**src/rtl/regfile_pkg.sv**
```systemverilog
// Shared types and defaults for the multi-port register file.
package regfile_pkg;

    localparam int DEF_DATA_W = 32;
    localparam int DEF_DEPTH  = 32;
    localparam int DEF_N_RD   = 2;

    localparam int MAX_ADDR_W = 16;
    localparam int MAX_RD     = 4;

    typedef enum logic {
        RF_IDLE  = 1'b0,
        RF_CLEAR = 1'b1
    } rf_state_t;

    // Extract port p's address from a packed address bus, zero-extended to MAX_ADDR_W.
    function automatic logic [MAX_ADDR_W-1:0] ra_slice(
        input logic [MAX_RD*MAX_ADDR_W-1:0] ra,
        input int unsigned                  p,
        input int unsigned                  aw
    );
        return MAX_ADDR_W'(ra >> (p * aw)) & ({MAX_ADDR_W{1'b1}} >> (MAX_ADDR_W - aw));
    endfunction

endpackage

```
**src/rtl/regfile_clear_seq.sv**
```systemverilog
// Bulk-clear sequencer: zeroes one register per cycle for DEPTH cycles after CLR.
// CLR while busy is ignored; BUSY and the clear write controls are registered.
module regfile_clear_seq
    import regfile_pkg::*;
#(
    parameter int DEPTH  = DEF_DEPTH,
    parameter int ADDR_W = $clog2(DEPTH)
) (
    input  logic              CLK,
    input  logic              RST,
    input  logic              CLR,
    output logic              BUSY,
    output logic              clr_we,
    output logic [ADDR_W-1:0] clr_addr
);

    rf_state_t         state;
    logic [ADDR_W-1:0] cnt;

    always_ff @(posedge CLK or posedge RST) begin
        if (RST) begin
            state <= RF_IDLE;
            cnt   <= '0;
            BUSY  <= 1'b0;
        end else begin
            case (state)
                RF_IDLE: begin
                    if (CLR) begin
                        state <= RF_CLEAR;
                        cnt   <= '0;
                        BUSY  <= 1'b1;
                    end
                end
                RF_CLEAR: begin
                    if (cnt == ADDR_W'(DEPTH - 1)) begin
                        state <= RF_IDLE;
                        cnt   <= '0;
                        BUSY  <= 1'b0;
                    end else begin
                        cnt <= cnt + 1'b1;
                    end
                end
                default: state <= RF_IDLE;
            endcase
        end
    end

    assign clr_we   = (state == RF_CLEAR);
    assign clr_addr = cnt;

endmodule

```
**src/rtl/register_file_mp.sv**
```systemverilog
// Multi-read-port register file, 1-cycle registered reads, bulk clear stalls reads/writes while BUSY.
// Define REGFILE_BYPASS_EN for write-first forwarding; default build is read-before-write.
module register_file_mp
    import regfile_pkg::*;
#(
    parameter int DATA_W   = DEF_DATA_W,
    parameter int DEPTH    = DEF_DEPTH,
    parameter int N_RD     = DEF_N_RD,
    parameter int ZERO_REG = 1,
    parameter int ADDR_W   = $clog2(DEPTH)
) (
    input  logic                     CLK,
    input  logic                     RST,
    input  logic                     WE,
    input  logic [ADDR_W-1:0]        WA,
    input  logic [DATA_W-1:0]        WD,
    input  logic [N_RD-1:0]          RE,
    input  logic [N_RD*ADDR_W-1:0]   RA,
    output logic [N_RD*DATA_W-1:0]   RD,
    output logic [N_RD-1:0]          RVALID,
    input  logic                     CLR,
    output logic                     BUSY
);

    logic [DATA_W-1:0] mem [DEPTH];
    logic              clr_we;
    logic [ADDR_W-1:0] clr_addr;
    logic              wa_is_zero;
    logic [MAX_RD*MAX_ADDR_W-1:0] ra_pad;

    regfile_clear_seq #(
        .DEPTH  (DEPTH),
        .ADDR_W (ADDR_W)
    ) u_clear_seq (
        .CLK      (CLK),
        .RST      (RST),
        .CLR      (CLR),
        .BUSY     (BUSY),
        .clr_we   (clr_we),
        .clr_addr (clr_addr)
    );

    assign wa_is_zero = (ZERO_REG != 0) && (WA == '0);
    assign ra_pad     = {{(MAX_RD*MAX_ADDR_W - N_RD*ADDR_W){1'b0}}, RA};

    // The clear sweep owns the write port whenever it is active, so WE is dropped then.
    always_ff @(posedge CLK or posedge RST) begin
        if (RST) begin
            for (int i = 0; i < DEPTH; i++) mem[i] <= '0;
        end else if (clr_we) begin
            mem[clr_addr] <= '0;
        end else if (WE && !wa_is_zero) begin
            mem[WA] <= WD;
        end
    end

    for (genvar p = 0; p < N_RD; p++) begin : g_rd
        logic [ADDR_W-1:0] ra_p;
        logic [DATA_W-1:0] rd_val;
        logic [DATA_W-1:0] rd_q;
        logic              rvld_q;

        assign ra_p = ADDR_W'(ra_slice(ra_pad, p, ADDR_W));

        always_comb begin
            rd_val = mem[ra_p];
            if ((ZERO_REG != 0) && (ra_p == '0)) begin
                rd_val = '0;
            end
`ifdef REGFILE_BYPASS_EN
            else if (WE && (ra_p == WA)) begin
                rd_val = WD;
            end
`endif
        end

        always_ff @(posedge CLK or posedge RST) begin
            if (RST) begin
                rd_q   <= '0;
                rvld_q <= 1'b0;
            end else if (BUSY) begin
                rvld_q <= 1'b0;
            end else if (RE[p]) begin
                rd_q   <= rd_val;
                rvld_q <= 1'b1;
            end else begin
                rvld_q <= 1'b0;
            end
        end

        assign RD[p*DATA_W +: DATA_W] = rd_q;
        assign RVALID[p]              = rvld_q;
    end

endmodule

```
**config.mk**
```make
export PLATFORM = ihp-sg13g2
export DESIGN_NAME = register_file_mp
export DESIGN_NICKNAME = d
export VERILOG_FILES = /design/src/rtl/regfile_pkg.sv /design/src/rtl/regfile_clear_seq.sv /design/src/rtl/register_file_mp.sv
export SDC_FILE = /design/constraint.sdc
export NUM_CORES = 2
export LEC_CHECK = 0
export BUFFER_PORTS_ARGS = -buffer_cell sg13g2_buf_2
export CAP_MARGIN = 20
export CORE_ASPECT_RATIO = 0.7
export CORE_MARGIN = 20
export CORE_UTILIZATION = 35
export DETAILED_ROUTE_END_ITERATION = 10
export PLACE_DENSITY_LB_ADDON = 0.12
export SLEW_MARGIN = 20
export SYNTH_ARGS = -nofsm -noshare
export SYNTH_HDL_FRONTEND = slang
export SYNTH_SLANG_ARGS = --single-unit
export TNS_END_PERCENT = 5
```
**constraint.sdc**
```tcl
create_clock -name CLK -period 25.6 [get_ports CLK]
set_input_delay 0 -clock CLK [delete_from_list [all_inputs] [get_ports CLK]]
set_output_delay 0 -clock CLK [all_outputs]
set_load 0.01 [all_outputs]
```
# == Yosys cells after proc, flatten, opt, wreduce, memory -nomap -nowiden ==
# Index checks and enable logic that the tools add are counted.
# classes
eq_ne,3
n_reduce_logical,11
muxes,28
order_cmp,6
addsub,1
n_bitwise,8
# ops
cell,n
1024-bit 2-to-1 mux,2
1024-bit AND,1
1024-bit bitwise mux,1
1024-bit NOT,1
32-bit binary-select mux with 5-bit select,2
32-bit demux with 5-bit select,2
32-bit 2-to-1 mux,8
6-bit greater-or-equal comparator (second input constant),4
5-bit NOT with 6-bit output,4
5-bit zero test,3
6-bit by 1-bit less-than comparator with 1-bit output (second input constant),2
5-bit 2-to-1 mux,2
5-bit case mux with 2 select lines,1
1-bit 2-to-1 mux,8
2-bit AND reduction,3
5-bit by 1-bit adder with 5-bit output (second input constant),1
5-bit equality test (second input constant),1
2-bit inequality test (second input constant),2
1-bit case mux with 2 select lines,2
1-bit logical AND,3
1-bit NOT,2
2-bit nonzero test,1
1-bit zero test,1
# word_totals
elab_cells,96
register_bits,1097
input_bits,53
output_inout_bits,67

# == Longest topological paths before layout ==
# logic_depth
depth_word,8
depth_mapped,11
ltp_nobuf,6

# == Hierarchy ==
# A second synthesis with hierarchy kept.
# unflattened
cells_unflattened,5457
area_unflattened_um2,110391.9
# by_module_without_submodules
module,seq_area_each_um2,area_per_inst_um2,cells_per_inst,n_inst
register_file_mp,53397.8,109804.0,5423,1
regfile_clear_seq,342.9,587.9,34,1

# == Worst setup path after synthesis ==
# Ideal clock, no wire load.
# synth_path
path_kind,reg-to-reg
from,"register u_clear_seq.state, in the netlist u_clear_seq.clr_we"
to,register mem[800] (netlist bit)
path_stages_with_launch,12
t_required_ps,25482
arrival_time_ps,961
setup_time_ps,118
path_slack_ps,24521
period_less_slack_ps,1079
n_path_buf,5
path_cell_list,dfrbpq_1 buf_4 inv_2 buf_8 nor2_1 and2_1 buf_4 a21oi_2 buf_8 buf_16 a22oi_1 inv_1
# synth_via
elab_chain_len,1
word_cells_on_any_way,2
classes_between,mux (1); reduce/logical (1)
# synth_lines
item,line_no,source
start: declaration,regfile_clear_seq.sv:17,rf_state_t state;
start signal: assignment,regfile_clear_seq.sv:22,state <= RF_IDLE;
start signal: assignment,regfile_clear_seq.sv:29,state <= RF_CLEAR;
start signal: assignment,regfile_clear_seq.sv:36,state <= RF_IDLE;
1024-bit 2-to-1 mux / 2-bit nonzero test (equally long branches),--,
end signal: indexed assignment,register_file_mp.sv:51,mem[clr_addr] <= '0;
end signal: indexed assignment,register_file_mp.sv:53,mem[WA] <= WD;
end: declaration,register_file_mp.sv:25,logic [DATA_W-1:0] mem [DEPTH];
# Several ways; a longest one is shown, not always the timed one.
# A chain may end at the register's enable or synchronous reset.

# == Final worst setup path ==
# layout_path
from,input WA[1]
to,register mem[773] (netlist bit)
# layout_via
elab_chain_len,8
word_cells_on_any_way,13
classes_between,order compare (2); mux (5); bitwise (1); reduce/logical (5)
# layout_lines
item,line_no,source
start: declaration,register_file_mp.sv:15,"input logic [ADDR_W-1:0] WA,"
5-bit NOT with 6-bit output (implied by the code),register_file_mp.sv:53,
6-bit greater-or-equal comparator (implied by the code) / 6-bit by 1-bit less-than comparator with 1-bit output (equally long branches),register_file_mp.sv:53,
1-bit logical AND (implied by the code),register_file_mp.sv:53,
32-bit 2-to-1 mux (implied by the code),register_file_mp.sv:53,
32-bit demux with 5-bit select,register_file_mp.sv:53,
1024-bit bitwise mux,register_file_mp.sv:53,
1024-bit 2-to-1 mux,register_file_mp.sv:52,end else if (WE && !wa_is_zero) begin
1024-bit 2-to-1 mux,register_file_mp.sv:50,end else if (clr_we) begin
# Several ways; a longest one is shown, not always the timed one. The select of a mux whose other input is x is not followed.

==> metrics.cfg <==
[clocking]
tritoncts = done
clockBufferDepth = 4
numCtsBuffers = 187
cts-resized-gates = 0
clock-root-buffer = buf_16
clock_sinks = 1097
clk_latency_ps = 460
clk_transition_reported_paths_ps = 30
cts_max_level = 5

[yosys]
synth_ff_type = dfrbpq_1
yosysMostFrequentCell = dfrbpq_1
ys_warn_count = 1
synth_area_leaders = dfrbpq_1 49%, mux4_1 15%, o21ai_1 8.3%, nand2_1 7.0%, mux2_1 3.3%
ys_types = 37
synth.top_cells.by_count = 1097 x dfrbpq_1, 1054 x nand2_1, 1002 x o21ai_1, 429 x mux4_1, 201 x mux2_1
synth_cells = 5440
synth_top_cell_area_share = 0.4934
yosys.area.top_type = dfrbpq_1
syn_avg_cell_area_um2 = 20.02
yosysSeqAreaShare = 0.4934
syn_area_mm2 = 0.1089
syn_nets = 5493
synth-seq-cells = 1097

[sta]
maxSlewViolCount = 0
finalCriticalPeriod_ps = 3194
fin_ws_ps = 22410
fanout_violations = 1
period_share = 0.1248
fin_skew_ps = 21.39
setup-tns-final_ps = 0
finalSetupViolCount = 0
rsz0062_at_grt = no
worst_pin_slew_ps = 1440
fmax_mhz = 313.1
final-hold-violation-count = 0
slew_headroom = 0.4256

[hold_path]
hp-start = WD[3]
whs_endpoint = mem[3]$_DFFE_PP0P_
hold_class = primary input to register
min_path_cells = 4

[critical_path]
reg2reg_from = u_clear_seq.clr_we$_DFF_PP0_
r2r_end = mem[773]$_DFFE_PP0P_
cp.required_ps = 25930
end_kind = register
worstRegToRegCells = 8
r2r_setup_slack_ps = 22480
cp_max_fo = 8
worstSetupStartpointType = primary input
cp_data_arrival_time_ps = 3530
crit_type = primary input to register

[routing]
via_per_inst = 7.921
dr_wl_metal4_um = 10830
drtAntennaViolNets = 0
dr.first_iter.drc_count = 3132
drcViolationCount = 0
num_vias = 47630
metal3_length_um = 211700
wl_per_cell_um = 64.24
finalWirelength_um = 386300
wl_metal2_um = 162200
dr.pass1.iters = 5

[die]
die_w_um = 706.8
die_h_um = 506.7
io_pins = 120
die_area_mm2 = 0.3581
initial_core_util = 0.3545
core_mm2 = 0.3072
core.rowCount = 122
taps = 0

[layout]
design_area_mm2 = 0.1172
nNetsFinal = 6055
area_delta_synth_final_pct = 7.559
utilization = 0.3813
seq_area_mm2 = 0.05374
drive_gt1_frac = 0.05872
nFillCells = 18670
multi_input_area_mm2 = 0.04552

[global_route]
grt_max_degree = 17
grt_overflow = 0
grt_pass1_wl_um = 513400
antenna_found_initial = 4
first_global_vias = 49250
grt_use_total = 0.1344

[place]
gp_congestion = 0.5060
hpwlAfterDp_um = 295800
portBuffers = 119
dp_slack_ps = 22190
placed_cell_area_mm2 = 0.1073

[power_and_ir_drop]
powerDensity_mw_per_mm2 = 43.66
finalPower_uw = 5115
power_leakage_uw = 12.59
vdd_drop_max_mv = 1.716

[job]
maxCapViolations = 0

[run_status]
violations = fanout limit
status = finished with violations

[cells by family (layout without fill, tap and decap cells)]
| kind of cell | Yosys count | after routing | synth area share |
|---|---|---|---|
| buffers and inverters | 793 | 1365 | 0.08868 |
| AO/OA/AOI/OAI | 1380 | 1380 | 0.1232 |
| flip-flops | 1097 | 1097 | 0.4934 |
| multiplexers | 630 | 630 | 0.1836 |
| XOR/XNOR | 1 | 1 | 0.0001333 |
| other | 0 | 1 | 0 |
| AND/OR/NAND/NOR | 1539 | 1539 | 0.1110 |
[report_power, final]
| group | switching [uW] | internal (uW) |
|---|---|---|
| sequential | 117 | 2580 |
| clock | 598 | 1130 |
| combinational | 426 | 253 |
| total | 1140 | 3960 |
[registers in the layout (all words and copies together), names as in the netlist]
register	flops
g_rd.rd_q	64
g_rd.rvld_q	2
u_clear_seq.BUSY	1
mem	1024
u_clear_seq.clr_addr	5
u_clear_seq.clr_we	1
[critical path, cell delays in order]
cell	delay [ps]
dlygate4sd3_1	360
buf_2	110
nand3_1	50
dlygate4sd3_1	400
nor3_2	130
a21oi_1	920
buf_1	590
buf_1	440
buf_1	320
a22oi_1	120
inv_1	40
[placed cells by master (no fill, tap or decap), types with 6 or more instances in the layout]
cell	synthesis	layout
buf_1	170	851
dfrbpq_1	1097	1097
inv_1	138	139
nor4_1	15	15
nor2_2	11	11
and2_1	19	19
nand2_1	1054	1054
o21ai_1	1002	1002
nor2_1	143	143
a21o_1	77	77
mux4_1	429	429
or2_1	12	12
nor3_1	16	16
a221oi_1	48	48
a22oi_1	194	194
buf_16	6	198
nand2b_1	84	84
buf_2	163	119
a21oi_1	57	57
inv_2	6	6
nand3_1	51	51
nor2b_1	47	47
nand4_1	52	52
dlygate4sd3_1	0	52
nand3b_1	10	10
nor3_2	9	9
mux2_1	201	201
[per-stage QoR]
step / std cells / hold WS [ps]
final: 6013 / 137.4
after global placement: 5761 / 205.0
after floorplan: 5440 / 173.6
after CTS: 6010 / 8.340
after detailed placement: 5761 / 208.0
after global routing: 6013 / 6.521
[worst max path at each step]
stage                                      start                      endpoint  slack (ps)  depth (start not counted)
finish                                     WA[1]          mem[773]$_DFFE_PP0P_       22410                         11
global route        u_clear_seq.clr_we$_DFF_PP0_           mem[88]$_DFFE_PP0P_       22410                          9
floorplan                                    RST   g_rd[0].rd_q[0]$_DFFE_PP0P_        7030                          1
global placement                           RA[5]   g_rd[1].rd_q[9]$_DFFE_PP0P_       22160                         15
detailed placement                         RA[5]   g_rd[1].rd_q[9]$_DFFE_PP0P_       22190                         15
CTS                 u_clear_seq.BUSY$_DFFE_PP0P_  g_rd[1].rd_q[14]$_DFFE_PP0P_       22560                          6
[per-layer routing]
metal	vias to the layer above	GRT usage	part of all wire
Metal3	1297	0.2687	0.55
Metal4	68	0.002760	0.028
Metal1	21800	-	-
Metal2	24470	0.2622	0.42
Metal5	-	0.001501	0.0041
[layout make-up]
type / count / share of cell area
inverters: 144 / 0.006783
multi-input cells: 3550 / 0.3886
clock buffers: 198 / 0.07666
clock inverters: 1 / 0.00004646
diodes: 1 / 0.00004646
repair buffers: 1022 / 0.06918
flip-flops and latches: 1097 / 0.4587
[repair_timing]
action,4_1_cts,5_1_grt
hold buffers,50,2
hold endpoints to repair,341,2
setup buffers,0,0
Power figures use the tool's default switching activity.
